### src/rtl/eth_rx_frame_filter.sv
// Byte-wide Ethernet RX parser: strips preamble/SFD, filters on destination MAC, checks FCS,
// and stores post-EtherType bytes into a ring of fixed-size memory slots.
module eth_rx_frame_filter #(
  parameter logic [47:0] LOCAL_MAC    = 48'h1A2B3C4D5E6F,
  parameter bit          ACCEPT_BCAST = 1'b1,
  parameter int          SLOT_BITS    = 10,
  parameter int          SLOT_IDX_W   = 6,
  parameter int          ADDR_W       = SLOT_BITS + SLOT_IDX_W
) (
  input  logic                  i_eth_clk,
  input  logic                  i_rst,
  input  logic                  i_rx_dv,
  input  logic                  i_rx_er,
  input  logic [7:0]            i_rx_data,
  input  logic                  i_promisc,
  input  logic                  i_slot_release,
  output logic                  o_mem_we,
  output logic [ADDR_W-1:0]     o_mem_wr_addr,
  output logic [7:0]            o_mem_wr_data,
  output logic                  o_frame_valid,
  output logic [SLOT_IDX_W-1:0] o_frame_slot,
  output logic [SLOT_BITS:0]    o_frame_len,
  output logic [15:0]           o_ethertype,
  output logic                  o_busy,
  output logic [SLOT_IDX_W:0]   o_slots_used,
  output logic [15:0]           o_drop_count
);

  localparam logic [SLOT_IDX_W:0] SLOTS_FULL  = (SLOT_IDX_W+1)'(2**SLOT_IDX_W);
  localparam logic [SLOT_BITS:0]  SLOT_SIZE   = (SLOT_BITS+1)'(2**SLOT_BITS);
  localparam logic [SLOT_BITS:0]  FCS_LEN     = (SLOT_BITS+1)'(4);
  localparam logic [31:0]         CRC_RESIDUE = 32'hDEBB20E3;

  localparam logic [2:0] S_IDLE = 3'd0;
  localparam logic [2:0] S_PRE  = 3'd1;
  localparam logic [2:0] S_DST  = 3'd2;
  localparam logic [2:0] S_SRC  = 3'd3;
  localparam logic [2:0] S_TYPE = 3'd4;
  localparam logic [2:0] S_PAY  = 3'd5;
  localparam logic [2:0] S_CHK  = 3'd6;
  localparam logic [2:0] S_WAIT = 3'd7;

  // Reflected CRC-32, one byte consumed LSB first.
  function automatic logic [31:0] crc32_byte(input logic [31:0] c, input logic [7:0] d);
    logic [31:0] r;
    r = c;
    for (int i = 0; i < 8; i++)
      r = (r[0] ^ d[i]) ? ((r >> 1) ^ 32'hEDB88320) : (r >> 1);
    return r;
  endfunction

  logic [2:0]            state_q, state_d;
  logic [2:0]            cnt_q, cnt_d;
  logic [47:0]           dst_q, dst_d;
  logic [15:0]           etype_q, etype_d;
  logic [31:0]           crc_q, crc_d;
  logic                  er_q, er_d;
  logic [SLOT_BITS:0]    offset_q, offset_d;
  logic [SLOT_IDX_W-1:0] wr_slot_q, wr_slot_d;
  logic [SLOT_IDX_W-1:0] rd_slot_q, rd_slot_d;
  logic [SLOT_IDX_W:0]   used_q, used_d;
  logic [15:0]           drops_q, drops_d;
  logic                  busy_q, busy_d;
  logic                  we_q, we_d;
  logic [ADDR_W-1:0]     waddr_q, waddr_d;
  logic [7:0]            wdata_q, wdata_d;

  logic [47:0] mac_full;
  logic        mac_ok, good, commit, drop, rel_ok;

  always_comb begin
    state_d   = state_q;
    cnt_d     = cnt_q;
    dst_d     = dst_q;
    etype_d   = etype_q;
    crc_d     = crc_q;
    er_d      = er_q;
    offset_d  = offset_q;
    busy_d    = busy_q;
    we_d      = 1'b0;
    waddr_d   = waddr_q;
    wdata_d   = wdata_q;
    commit    = 1'b0;
    drop      = 1'b0;
    mac_full  = {dst_q[39:0], i_rx_data};
    mac_ok    = i_promisc || (mac_full == LOCAL_MAC) || (ACCEPT_BCAST && (mac_full == '1));
    good      = (crc_q == CRC_RESIDUE) && !er_q && (offset_q >= FCS_LEN);

    // CRC and error tracking cover every byte from the first DST byte on.
    if (i_rx_dv && (state_q inside {S_DST, S_SRC, S_TYPE, S_PAY})) begin
      crc_d = crc32_byte(crc_q, i_rx_data);
      er_d  = er_q | i_rx_er;
    end

    case (state_q)
      S_IDLE: if (i_rx_dv && i_rx_data == 8'h55) state_d = S_PRE;
      S_PRE: begin
        if (!i_rx_dv) state_d = S_IDLE;
        else if (i_rx_data == 8'hD5) begin
          state_d = S_DST;
          busy_d  = 1'b1;
          cnt_d   = 3'd0;
          crc_d   = 32'hFFFFFFFF;
          er_d    = i_rx_er;
        end else if (i_rx_data != 8'h55) state_d = S_WAIT;
      end
      S_DST, S_SRC, S_TYPE: begin
        if (!i_rx_dv) begin
          // Truncated header after SFD: treat as a dropped frame.
          state_d = S_IDLE;
          busy_d  = 1'b0;
          drop    = 1'b1;
        end else begin
          cnt_d = cnt_q + 3'd1;
          if (state_q == S_DST) begin
            dst_d = mac_full;
            if (cnt_q == 3'd5) begin
              cnt_d = 3'd0;
              if (mac_ok) state_d = S_SRC;
              else begin
                state_d = S_WAIT;
                drop    = 1'b1;
              end
            end
          end else if (state_q == S_SRC) begin
            if (cnt_q == 3'd5) begin
              cnt_d   = 3'd0;
              state_d = S_TYPE;
            end
          end else begin
            etype_d = {etype_q[7:0], i_rx_data};
            if (cnt_q == 3'd1) begin
              cnt_d = 3'd0;
              if (used_q == SLOTS_FULL) begin
                state_d = S_WAIT;
                drop    = 1'b1;
              end else begin
                state_d  = S_PAY;
                offset_d = '0;
              end
            end
          end
        end
      end
      S_PAY: begin
        if (!i_rx_dv) state_d = S_CHK;
        else if (offset_q == SLOT_SIZE) begin
          state_d = S_WAIT;
          drop    = 1'b1;
        end else begin
          we_d     = 1'b1;
          waddr_d  = {wr_slot_q, offset_q[SLOT_BITS-1:0]};
          wdata_d  = i_rx_data;
          offset_d = offset_q + 1'b1;
        end
      end
      S_CHK: begin
        state_d = S_IDLE;
        busy_d  = 1'b0;
        commit  = good;
        drop    = !good;
      end
      default: if (!i_rx_dv) begin
        state_d = S_IDLE;
        busy_d  = 1'b0;
      end
    endcase

    rel_ok    = i_slot_release && (used_q != '0);
    wr_slot_d = commit ? wr_slot_q + 1'b1 : wr_slot_q;
    rd_slot_d = rel_ok ? rd_slot_q + 1'b1 : rd_slot_q;
    used_d    = used_q;
    if (commit && !rel_ok) used_d = used_q + 1'b1;
    else if (!commit && rel_ok) used_d = used_q - 1'b1;
    drops_d = (drop && drops_q != 16'hFFFF) ? drops_q + 16'd1 : drops_q;
  end

  always_ff @(posedge i_eth_clk or posedge i_rst) begin
    if (i_rst) begin
      state_q   <= S_IDLE;
      cnt_q     <= '0;
      dst_q     <= '0;
      etype_q   <= '0;
      crc_q     <= '0;
      er_q      <= 1'b0;
      offset_q  <= '0;
      wr_slot_q <= '0;
      rd_slot_q <= '0;
      used_q    <= '0;
      drops_q   <= '0;
      busy_q    <= 1'b0;
      we_q      <= 1'b0;
      waddr_q   <= '0;
      wdata_q   <= '0;
    end else begin
      state_q   <= state_d;
      cnt_q     <= cnt_d;
      dst_q     <= dst_d;
      etype_q   <= etype_d;
      crc_q     <= crc_d;
      er_q      <= er_d;
      offset_q  <= offset_d;
      wr_slot_q <= wr_slot_d;
      rd_slot_q <= rd_slot_d;
      used_q    <= used_d;
      drops_q   <= drops_d;
      busy_q    <= busy_d;
      we_q      <= we_d;
      waddr_q   <= waddr_d;
      wdata_q   <= wdata_d;
    end
  end

  assign o_mem_we      = we_q;
  assign o_mem_wr_addr = waddr_q;
  assign o_mem_wr_data = wdata_q;
  assign o_frame_valid = commit;
  assign o_frame_slot  = wr_slot_q;
  assign o_frame_len   = commit ? offset_q - FCS_LEN : '0;
  assign o_ethertype   = etype_q;
  assign o_busy        = busy_q;
  assign o_slots_used  = used_q;
  assign o_drop_count  = drops_q;

endmodule

### config.mk
export PLATFORM = ihp-sg13g2
export DESIGN_NAME = eth_rx_frame_filter
export DESIGN_NICKNAME = d
export VERILOG_FILES = /design/src/rtl/eth_rx_frame_filter.sv
export SDC_FILE = /design/constraint.sdc
export NUM_CORES = 1
export LEC_CHECK = 0
export BUFFER_PORTS_ARGS = -buffer_cell sg13g2_buf_2
export CAP_MARGIN = 15
export CORE_ASPECT_RATIO = 2
export CORE_MARGIN = 25
export CORE_UTILIZATION = 25
export DETAILED_ROUTE_END_ITERATION = 10
export GPL_TIMING_DRIVEN = 0
export PLACE_DENSITY = 0.45
export SLEW_MARGIN = 20
export SYNTH_ARGS = -nofsm -noshare
export SYNTH_HDL_FRONTEND = slang
export SYNTH_SLANG_ARGS = --single-unit
### constraint.sdc
create_clock -name i_eth_clk -period 4.41 [get_ports i_eth_clk]
set_input_delay 0.441 -clock i_eth_clk [delete_from_list [all_inputs] [get_ports i_eth_clk]]
set_output_delay 0.441 -clock i_eth_clk [all_outputs]
set_load 0.01 [all_outputs]
==> results.md, run 1 <==
- The later pin in the worst-skew pair is clocked with a latency of 0.30 ns.
- After technology mapping, the gate count stands at 742.
- The number of antenna violations at the first check in global routing is 0.
- The max-fanout violation count is 1.
- Global routing finished with a remaining overflow of 0.
- Synthesis produced a netlist with a net count of 756.
- After the last flow step, the layout net total stands at 948.
- Clock-pin slew was measured on the worst setup and hold paths at 0.02 ns.
- In the final layout, the share of cells above drive strength 1 is 18.0%.
- The summed instance area of the synthesized netlist is 14500 um2.
- The share of the clock period used by the worst path is 62.7%.
- The terminating pin of the worst hold path is o_drop_count[8]$_DFFE_PP0P_.
- The post-synthesis to final-layout area growth is 23.5%.
- Based on the critical path, the design can be clocked at up to 362 MHz.
- Of the total power, registers draw 43.2%.
- In this run the cell area measured after placement is 15700 um2.
- The sequential cell area in the final layout is 7890 um2.
- The first global-routing pass estimated 50500 um of wire.
- The hold path startpoint is o_drop_count[8]$_DFFE_PP0P_.
- For this run, the share of the core covered by cells in the final layout is 31.4%.
- Entering global routing, the biggest net connects 17 pins.
- The clock drives 161 sinks.
- The maximum vdd drop is 6710 uV.
- For this run, the register share of the synthesized area comes to 54.4%.
- The area taken by multi-input logic gates is 5910 um2.
- The clock network burns 33.1% of the power.
- Setup slack on the worst reg-to-reg path comes out at 2.24 ns.
- After detailed routing, the number of vias per cell comes to 6.45.
- Routability-driven placement finished with a final weighted congestion of 0.503.
- After filler insertion, the fill cell instance count of the layout stands at 3726.
- The number of diodes added for antenna fixing is 0.
- The largest family of logic cells by synthesized area is simple AND/OR/NAND/NOR gates.
- The cell row count is 89.
- For this design the total switching power over the nets is 0.00165 W.
- The number of pins exceeding their max-slew limit in the final report was 0.
- The global-route track usage on Metal2 is 15.1%.
- The number of setup violations in the final report is 0.
- The total wire length after detailed routing is 34500 um.
- The start-to-end type of the worst setup path is reg -> out.
- The clock arrives with 0.0159 ns of skew.
- The average cell area after synthesis is 19.6 um2.
- The die span in y is 391 um.
- The number of buffers inserted by post-CTS setup repair is 0.
- The number of max-cap violations is 0.
- The half-perimeter wire length of the detailed placement result is 27000 um.
- In this run the most used layer during global routing was Metal2.
- The worst pin sits at a relative slew slack of 79.3%.
- The element type at the critical path end is a primary output.
- The internal power of the cells totals 0.00500 W.
- The overall global routing resource usage is 5.49%.
- Setup repair after global routing left no endpoint under its margin.
- Across all hold checks on the routed design, the worst slack comes to 0.282 ns.
- The flip-flop and latch count after synthesis is 161.
- The count of input and output buffers is 90.
- The checks that failed: max-fanout violations.
- The type of the tightest min-delay check is reg -> reg.
- The Metal4 routing resource usage after global routing is 0%.
- The area of the core region is 57200 um2.
- The peak fanout along the critical path is 8.
- Net switching is 24.8% of the power.
- The first TritonRoute pass finished after 4 iterations.
- Tap insertion was completed with 0 tapcells.
- The CTS tree is built.
- The critical register-to-register path endpoint is o_slots_used[5]$_DFFE_PP0P_.
- Counting distinct cell types in the post-synthesis netlist gives 36.
- The number of cell instances on the worst register-to-register path is 12.
- Counting instances, the worst hold path has a depth of 1.
- The number of global-route vias before repair is 6360.
- Dividing total power by cell area gives a power density of 371 nW/um2.
- The number of hold-slack violations in the final timing report is 0.
- 97 I/O pins were placed.
- The worst setup path is launched from a register.
- Clock tree synthesis selected as its root buffer the cell buf_16.
- The mux cell area share after synthesis is 10.2%.
- The Yosys warning count is 1.
- For the worst setup path, the data required time is 3.97 ns.
- The DRC marker count from the first detailed-route iteration is 324.
- The startpoint identified for the worst register-to-register timing path is crc_q[30]$_DFF_PP0_.
- For this run, the leading register cell type out of synthesis is dfrbpq_1.
- Gates resized during post-CTS repair numbered 0.
- The number of nets with antenna violations after routing is 0.
- Of the total power, combinational logic draws 23.7%.
- The routed layout has 6018 vias.
- For the pin with the worst max-slew slack, the measured transition is 0.519 ns.
- The remaining design rule violation count is 0.
- Counting the buffers created by CTS gives 49.
- Measured along the x axis, the die boundary spans 220 um.
- The buffer levels on the longest clock path is 3.
- The flow ran to the end, but the final reports show violations.
- The synthesized-area fraction occupied by xor and xnor cells is 11.0%.
- Dividing the detail-routed wire length by the instance count gives 36.9 um.
- The total power is 0.00665 W.
- The post-route cell area is 17900 um2.
- The complex-gate fraction of the synthesized area is 6.19%.
- In this run the number of H-tree levels came out at 5.
- The synthesized-area fraction occupied by and/or/nand/nor cells is 13.3%.
- The final critical path time including I/O delays and setup is 2.77 ns.
- For the worst setup path, the data arrival time is 2.32 ns.
- The Metal3 track utilization from global routing is 7.59%.
- In this run the static leakage power is 2580 nW.
- Hold repair after CTS inserted 0 buffers.
- The area of the die is 86100 um2.
- The initial utilization of the core area, before any placement, comes to 25.4%.
- The final setup TNS is 0 ns.
## final cells by class
class	count	area share, %
sequential	161	44.0
multi-input combinational	485	33.0
clock buffer	49	12.4
timing repair buffer	141	6.62
buffer	51	2.59
inverter	45	1.41
clock inverter	1	0.0304
## flip-flops by register name, indices dropped and copies added, names as in the netlist
| signal | count |
|---|---|
| dst_q | 40 |
| crc_q | 32 |
| o_drop_count | 16 |
| o_ethertype | 16 |
| o_mem_wr_addr | 16 |
| offset_q | 11 |
| o_mem_wr_data | 8 |
| o_slots_used | 7 |
| o_frame_slot | 6 |
| cnt_q | 3 |
| state_q | 3 |
| er_q | 1 |
| o_busy | 1 |
| o_mem_we | 1 |
## metal layers
| metal | wire length (um) | up-vias |
|---|---|---|
| Metal5 | 0 | - |
| Metal4 | 1370 | 0 |
| Metal3 | 13500 | 115 |
| Metal2 | 19600 | 2841 |
| Metal1 | - | 3062 |
## worst max path at each step
| stage | from | end | slack (ns) | cells past startpoint |
|---|---|---|---|---|
| after floorplan | i_rst | cnt_q[0]$_DFFE_PP0P_ | 1.02 | 1 |
| after global placement | i_rst | o_ethertype[13]$_DFFE_PP0P_ | -0.53 | 2 |
| after detailed placement | i_rx_data[5] | o_drop_count[5]$_DFFE_PP0P_ | 1.86 | 11 |
| after CTS | crc_q[30]$_DFF_PP0_ | o_frame_len[1] | 1.57 | 12 |
| after global routing | crc_q[30]$_DFF_PP0_ | o_frame_len[1] | 1.39 | 12 |
| final | crc_q[30]$_DFF_PP0_ | o_frame_len[0] | 1.64 | 12 |
## cells by family (layout without fill, tap and decap cells)
logic type / count (synthesis) / count (layout)
DFF: 161 / 161
AOI/OAI and AO/OA: 89 / 89
buffers and inverters: 96 / 287
and+or+nand+nor: 205 / 205
muxes: 81 / 81
xor gates and xnor gates: 110 / 110
## critical path, stage by stage, from the launching register on
cell	delay, ns
dfrbpq_1	0.24
nand4_1	0.16
nor4_1	0.23
nand4_1	0.29
nor2_1	0.13
nand2b_1	0.08
buf_2	0.11
buf_1	0.20
inv_4	0.07
buf_4	0.10
buf_1	0.20
and2_1	0.14
buf_2	0.09
## layout by cell type, fill, tap and decap left out, types with 7 or more instances in the layout
master | netlist | routed
and2_1 | 17 | 17
nand4_1 | 19 | 19
and4_1 | 7 | 7
nand2b_1 | 17 | 17
nor3_1 | 16 | 16
buf_1 | 31 | 82
dfrbpq_1 | 161 | 161
inv_1 | 43 | 44
nand2_1 | 33 | 33
nand3_1 | 15 | 15
buf_4 | 7 | 7
a22oi_1 | 37 | 37
o21ai_1 | 33 | 33
a21oi_1 | 13 | 13
nor4_1 | 17 | 17
xor2_1 | 33 | 33
buf_16 | 0 | 49
nor2b_1 | 10 | 10
nor2_1 | 30 | 30
xnor2_1 | 77 | 77
buf_2 | 11 | 101
mux2_1 | 78 | 78
## synth_stat cells (2+ instances only)
cell | instances | share of area (%)
dfrbpq_1 | 161 | 54
mux2_1 | 78 | 9.8
xnor2_1 | 77 | 7.7
inv_1 | 43 | 1.6
a22oi_1 | 37 | 2.8
nand2_1 | 33 | 1.7
o21ai_1 | 33 | 2.1
xor2_1 | 33 | 3.3
buf_1 | 31 | 1.6
nor2_1 | 30 | 1.5
nand4_1 | 19 | 1.4
and2_1 | 17 | 1.1
nand2b_1 | 17 | 1.1
nor4_1 | 17 | 1.3
nor3_1 | 16 | 1.0
nand3_1 | 15 | 0.94
a21oi_1 | 13 | 0.81
buf_2 | 11 | 0.69
nor2b_1 | 10 | 0.63
and4_1 | 7 | 0.70
buf_4 | 7 | 0.70
and3_1 | 6 | 0.53
or2_1 | 6 | 0.38
a21o_1 | 4 | 0.35
nand3b_1 | 4 | 0.35
mux2_2 | 3 | 0.41
and3_2 | 2 | 0.18
nor4_2 | 2 | 0.30
or3_1 | 2 | 0.18
or4_1 | 2 | 0.20
## metrics by stage
stage | cells | setup WS [ns]
2_1_floorplan | 742 | 1.02
3_3_place_gp | 832 | -0.527
3_5_place_dp | 883 | 1.86
4_1_cts | 933 | 1.57
5_1_grt | 933 | 1.39
6_report | 933 | 1.64
## power groups by stage
stage | registers (W) | clock network (W) | logic (W)
after global routing | 0.00292 | 0.00230 | 0.00174
after global placement | 0.00292 | 0 | 0.00157
after detailed placement | 0.00290 | 0 | 0.00159
after CTS | 0.00288 | 0.00223 | 0.00160
final | 0.00287 | 0.00220 | 0.00158
after floorplan | 0.00284 | 0 | 0.00113
No activity file was read; power rests on OpenSTA's default activity.
==> inputs of run 2 (changes only) <==
--- a/config.mk
+++ b/config.mk
@@ -12,7 +12,7 @@
 export CORE_UTILIZATION = 25
 export DETAILED_ROUTE_END_ITERATION = 10
 export GPL_TIMING_DRIVEN = 0
-export PLACE_DENSITY = 0.45
+export PLACE_DENSITY = 0.46
 export SLEW_MARGIN = 20
 export SYNTH_ARGS = -nofsm -noshare
 export SYNTH_HDL_FRONTEND = slang
==> constraint.sdc (replaced) <==
create_clock -name i_eth_clk -period 2.35 [get_ports i_eth_clk]
set_input_delay 0.235 -clock i_eth_clk [delete_from_list [all_inputs] [get_ports i_eth_clk]]
set_output_delay 0.235 -clock i_eth_clk [all_outputs]
set_load 0.01 [all_outputs]
==> run 2 against run 1 <==
The run still ends with max-fanout violations unresolved. Sequential power increased by 88%. Non-clock buffer count increased by 3. Total power up 89%.
==> results.md, run 2 (synthesis gave the netlist of run 1 again) <==
- The global-route congestion overflow total is 0 (unchanged).
- The cell area reported after detailed placement is 15700 um2 (about the same).
- The area of the core region was 57200 um2 (unchanged).
- The horizontal die dimension is 220 um (unchanged).
- Setup repair after global routing left no endpoint under its margin.
- The number of top-level design ports came to 97 (unchanged).
- The layout filler cell count was 3708 (-0.48%).
- The power per cell area came to 695 nW/um2 (+87%).
- The Metal3 wire length is 13800 um (+2.0%).
- The CTS clock-pin slew for the worst setup and hold paths is 0.02 ns (about the same).
- The minimum setup slack after placement came to -0.0158 ns (-1.88 ns).
- The data arrival time of the critical path came to 1.84 ns (-0.48 ns).
- The first-pass GRT wire length is 50800 um (+0.70%).
- The critical path is of the reg -> out type.
- The area of the die came to 86100 um2 (unchanged).
- The minimum setup slack among reg-to-reg paths was 0.37 ns (-1.87 ns).
- The number of global-route vias before repair is 6313 (-0.74%).
- The type of the tightest min-delay check is in -> reg.
- The Metal4 wirelength from detailed routing is 777 um (-43%).
- The final weighted congestion in routability-driven placement is 0.503 (about the same).
- The post-synthesis to final-layout area growth is 24.4%.
- The first-pass iteration count of the detailed router was 4 (unchanged).
- Based on the critical path, the design can be clocked at up to 482 MHz.
- The count of input and output buffers is 90 (unchanged).
- The peak fanout along the critical path is 8 (unchanged).
- The proportion of layout cells with a drive suffix above 1 is 18.7% (+0.69 points).
- The DRC marker count from the first detailed-route iteration is 411 (+27%).
- The largest incremental delay on the critical path is 0.22 ns (-0.07 ns).
- The pin count of the biggest net entering global routing is 17 (unchanged).
- The number of sinks on the clock net was 161 (unchanged).
- The effective utilization at floorplan is 25.4% (unchanged).
- The number of antenna violations at the first check in global routing is 0 (unchanged).
- TritonCTS built the clock tree.
- The slowest cell on the critical path is dfrbpq_2.
- The number of vias per cell is 6.43 (-0.39%).
- The post-route cell area is 18000 um2 (+0.67%).
- The number of hold-slack violations in the final timing report is 0 (unchanged).
- The worst path required time is 2.12 ns (-1.85 ns).
- The hold-fix buffer count after cts is 0 (unchanged).
- The final routed wire length divided by cell count is 37.0 um (+0.13%).
- The worst setup margin is 0.277 ns (-1.37 ns).
- The leakage power is 2570 nW (-0.16%).
- The utilization after layout is 31.6% (+0.21 points).
- The number of pins exceeding their max-slew limit in the final report is 0 (unchanged).
- The number of tap cells added at floorplan is 0 (unchanged).
- Clock tree synthesis selected as its root buffer the cell buf_16.
- The max-fanout violation count is 1 (unchanged).
- The run finished, with violations left.
- The flip-flop count of the largest register after layout is 40 (unchanged).
- The share of the clock period used by the worst path is 88.2%.
- The overall global routing resource usage is 5.48% (-0.011 points).
- The half-perimeter wire length of the detailed placement result came to 26800 um (-0.73%).
- The number of nets with antenna violations after routing is 0 (unchanged).
- The worst setup path is captured at a primary output.
- The via count of the routed design came to 6014 (-0.066%).
- The total wire length after detailed routing is 34600 um (+0.45%).
- The number of diodes added for antenna fixing is 0 (unchanged).
- The wire length on Metal2 is 20100 um (+2.3%).
- The largest registers in the layout are dst_q x40, crc_q x32.
- In the layout the commonest cells are 160 x dfrbpq_1, 100 x buf_2, 83 x buf_1.
- The total clock buffers created by CTS is 49 (unchanged).
- The die span in y is 391 um (unchanged).
- The clock skew is 0.0260 ns (+0.0101 ns).
- Traced cell by cell, the critical path runs through nand4_1, nor4_2, nand4_1, buf_4, nor2_2, nand2b_1, buf_8, buf_8, inv_4, buf_16, and2_1, buf_2.
- The register with the most flip-flops is dst_q.
- The most common library cell in the layout ignoring fill and taps is dfrbpq_1.
- The worst relative slew slack came to 80.4% (+1.1 points).
- The cell row count is 89 (unchanged).
- The count of H-tree levels built during CTS is 5 (unchanged).
- The maximum vdd drop is 5250 uV (-22%).
- The net count of the finished layout was 951 (+0.32%).
- The number of max-cap violations is 0 (unchanged).
- The checks that failed: max-fanout violations.
- The number of setup violations in the final report is 0 (unchanged).
- The total power was 0.0125 W (+89%).
- The slew at the pin with the worst max-slew slack was 0.492 ns (-0.0270 ns).
- The remaining design rule violation count is 0 (unchanged).
- The final critical path time including I/O delays and setup is 2.07 ns.
- The buffer levels on the longest clock path was 3 (unchanged).
- The type of origin of the critical path is a register.
- The final setup TNS came to 0 ns (unchanged).
- The clock insertion delay at the later pin of the skew report was 0.31 ns (about the same).
-- run 2: cell types whose count changed in the layout (fill, tap and decap cells not counted), sizes merged --
cell / change
buf: +3
-- run 2: area by class of cell --
class / instances / area [um2] / share of cell area [%]
Clock buffer: 49 / 2220 / 12.3
Timing Repair Buffer: 145 / 1280 / 7.08
Sequential cell: 161 / 7890 / 43.7
Inverter: 45 / 254 / 1.41
Buffer: 50 / 464 / 2.57
Clock inverter: 1 / 5.44 / 0.0302
Multi-Input combinational cell: 485 / 5930 / 32.9
-- run 2: power by group --
group	total, W	internal, W	switching, W
logic	0.00300	0.00144	0.00156
registers	0.00539	0.00493	0.000464
clock network	0.00414	0.00302	0.00112
total	0.0125	0.00939	0.00314
-- run 2: stage by stage --
step,hold slack (ns),std cells
after CTS,0.108,935
after global placement,0.276,832
after floorplan,0.266,742
after global routing,0.101,936
final,0.144,936
after detailed placement,0.283,884
-- run 2: routing by layer --
metal | share of wire [%] | vias up | track usage (%)
Metal1 | - | 3065 | -
Metal2 | 58 | 2835 | 14.9
Metal3 | 40 | 110 | 7.70
Metal4 | 2.2 | 4 | 0.0454
Metal5 | 0.046 | - | 0
-- run 2: what timing repair did --
item,in CTS,in global routing
cloned,0,0
setup endpoints to repair,5,4
resized for setup,5,8
setup buffers,1,2
pin swaps,2,3
endpoints found under the hold margin,0,0
-- run 2: path summary, 6_finish.rpt --
| kind | cells after the start | to | start |
|---|---|---|---|
| worst max-delay path | 12 | o_frame_len[0] | crc_q[30]$_DFF_PP0_ |
| worst min-delay path | 3 | er_q$_DFF_PP0_ | i_rx_er |
| worst max register to register | 12 | o_drop_count[5]$_DFFE_PP0P_ | state_q[2]$_DFFE_PP0P_ |
| worst min register to register | 1 | o_drop_count[13]$_DFFE_PP0P_ | o_drop_count[13]$_DFFE_PP0P_ |
| max in group asynchronous | 7 | dst_q[18]$_DFFE_PP0P_ | i_rst |
| min in group asynchronous | 4 | o_slots_used[6]$_DFFE_PP0P_ | i_rst |
-- run 2: critical path, delay by kind of cell, from the launching register on --
family | cells | cell delay (ns)
and+or+nand+nor | 6 | 0.77
buffers and inverters | 6 | 0.51
DFF | 1 | 0.22
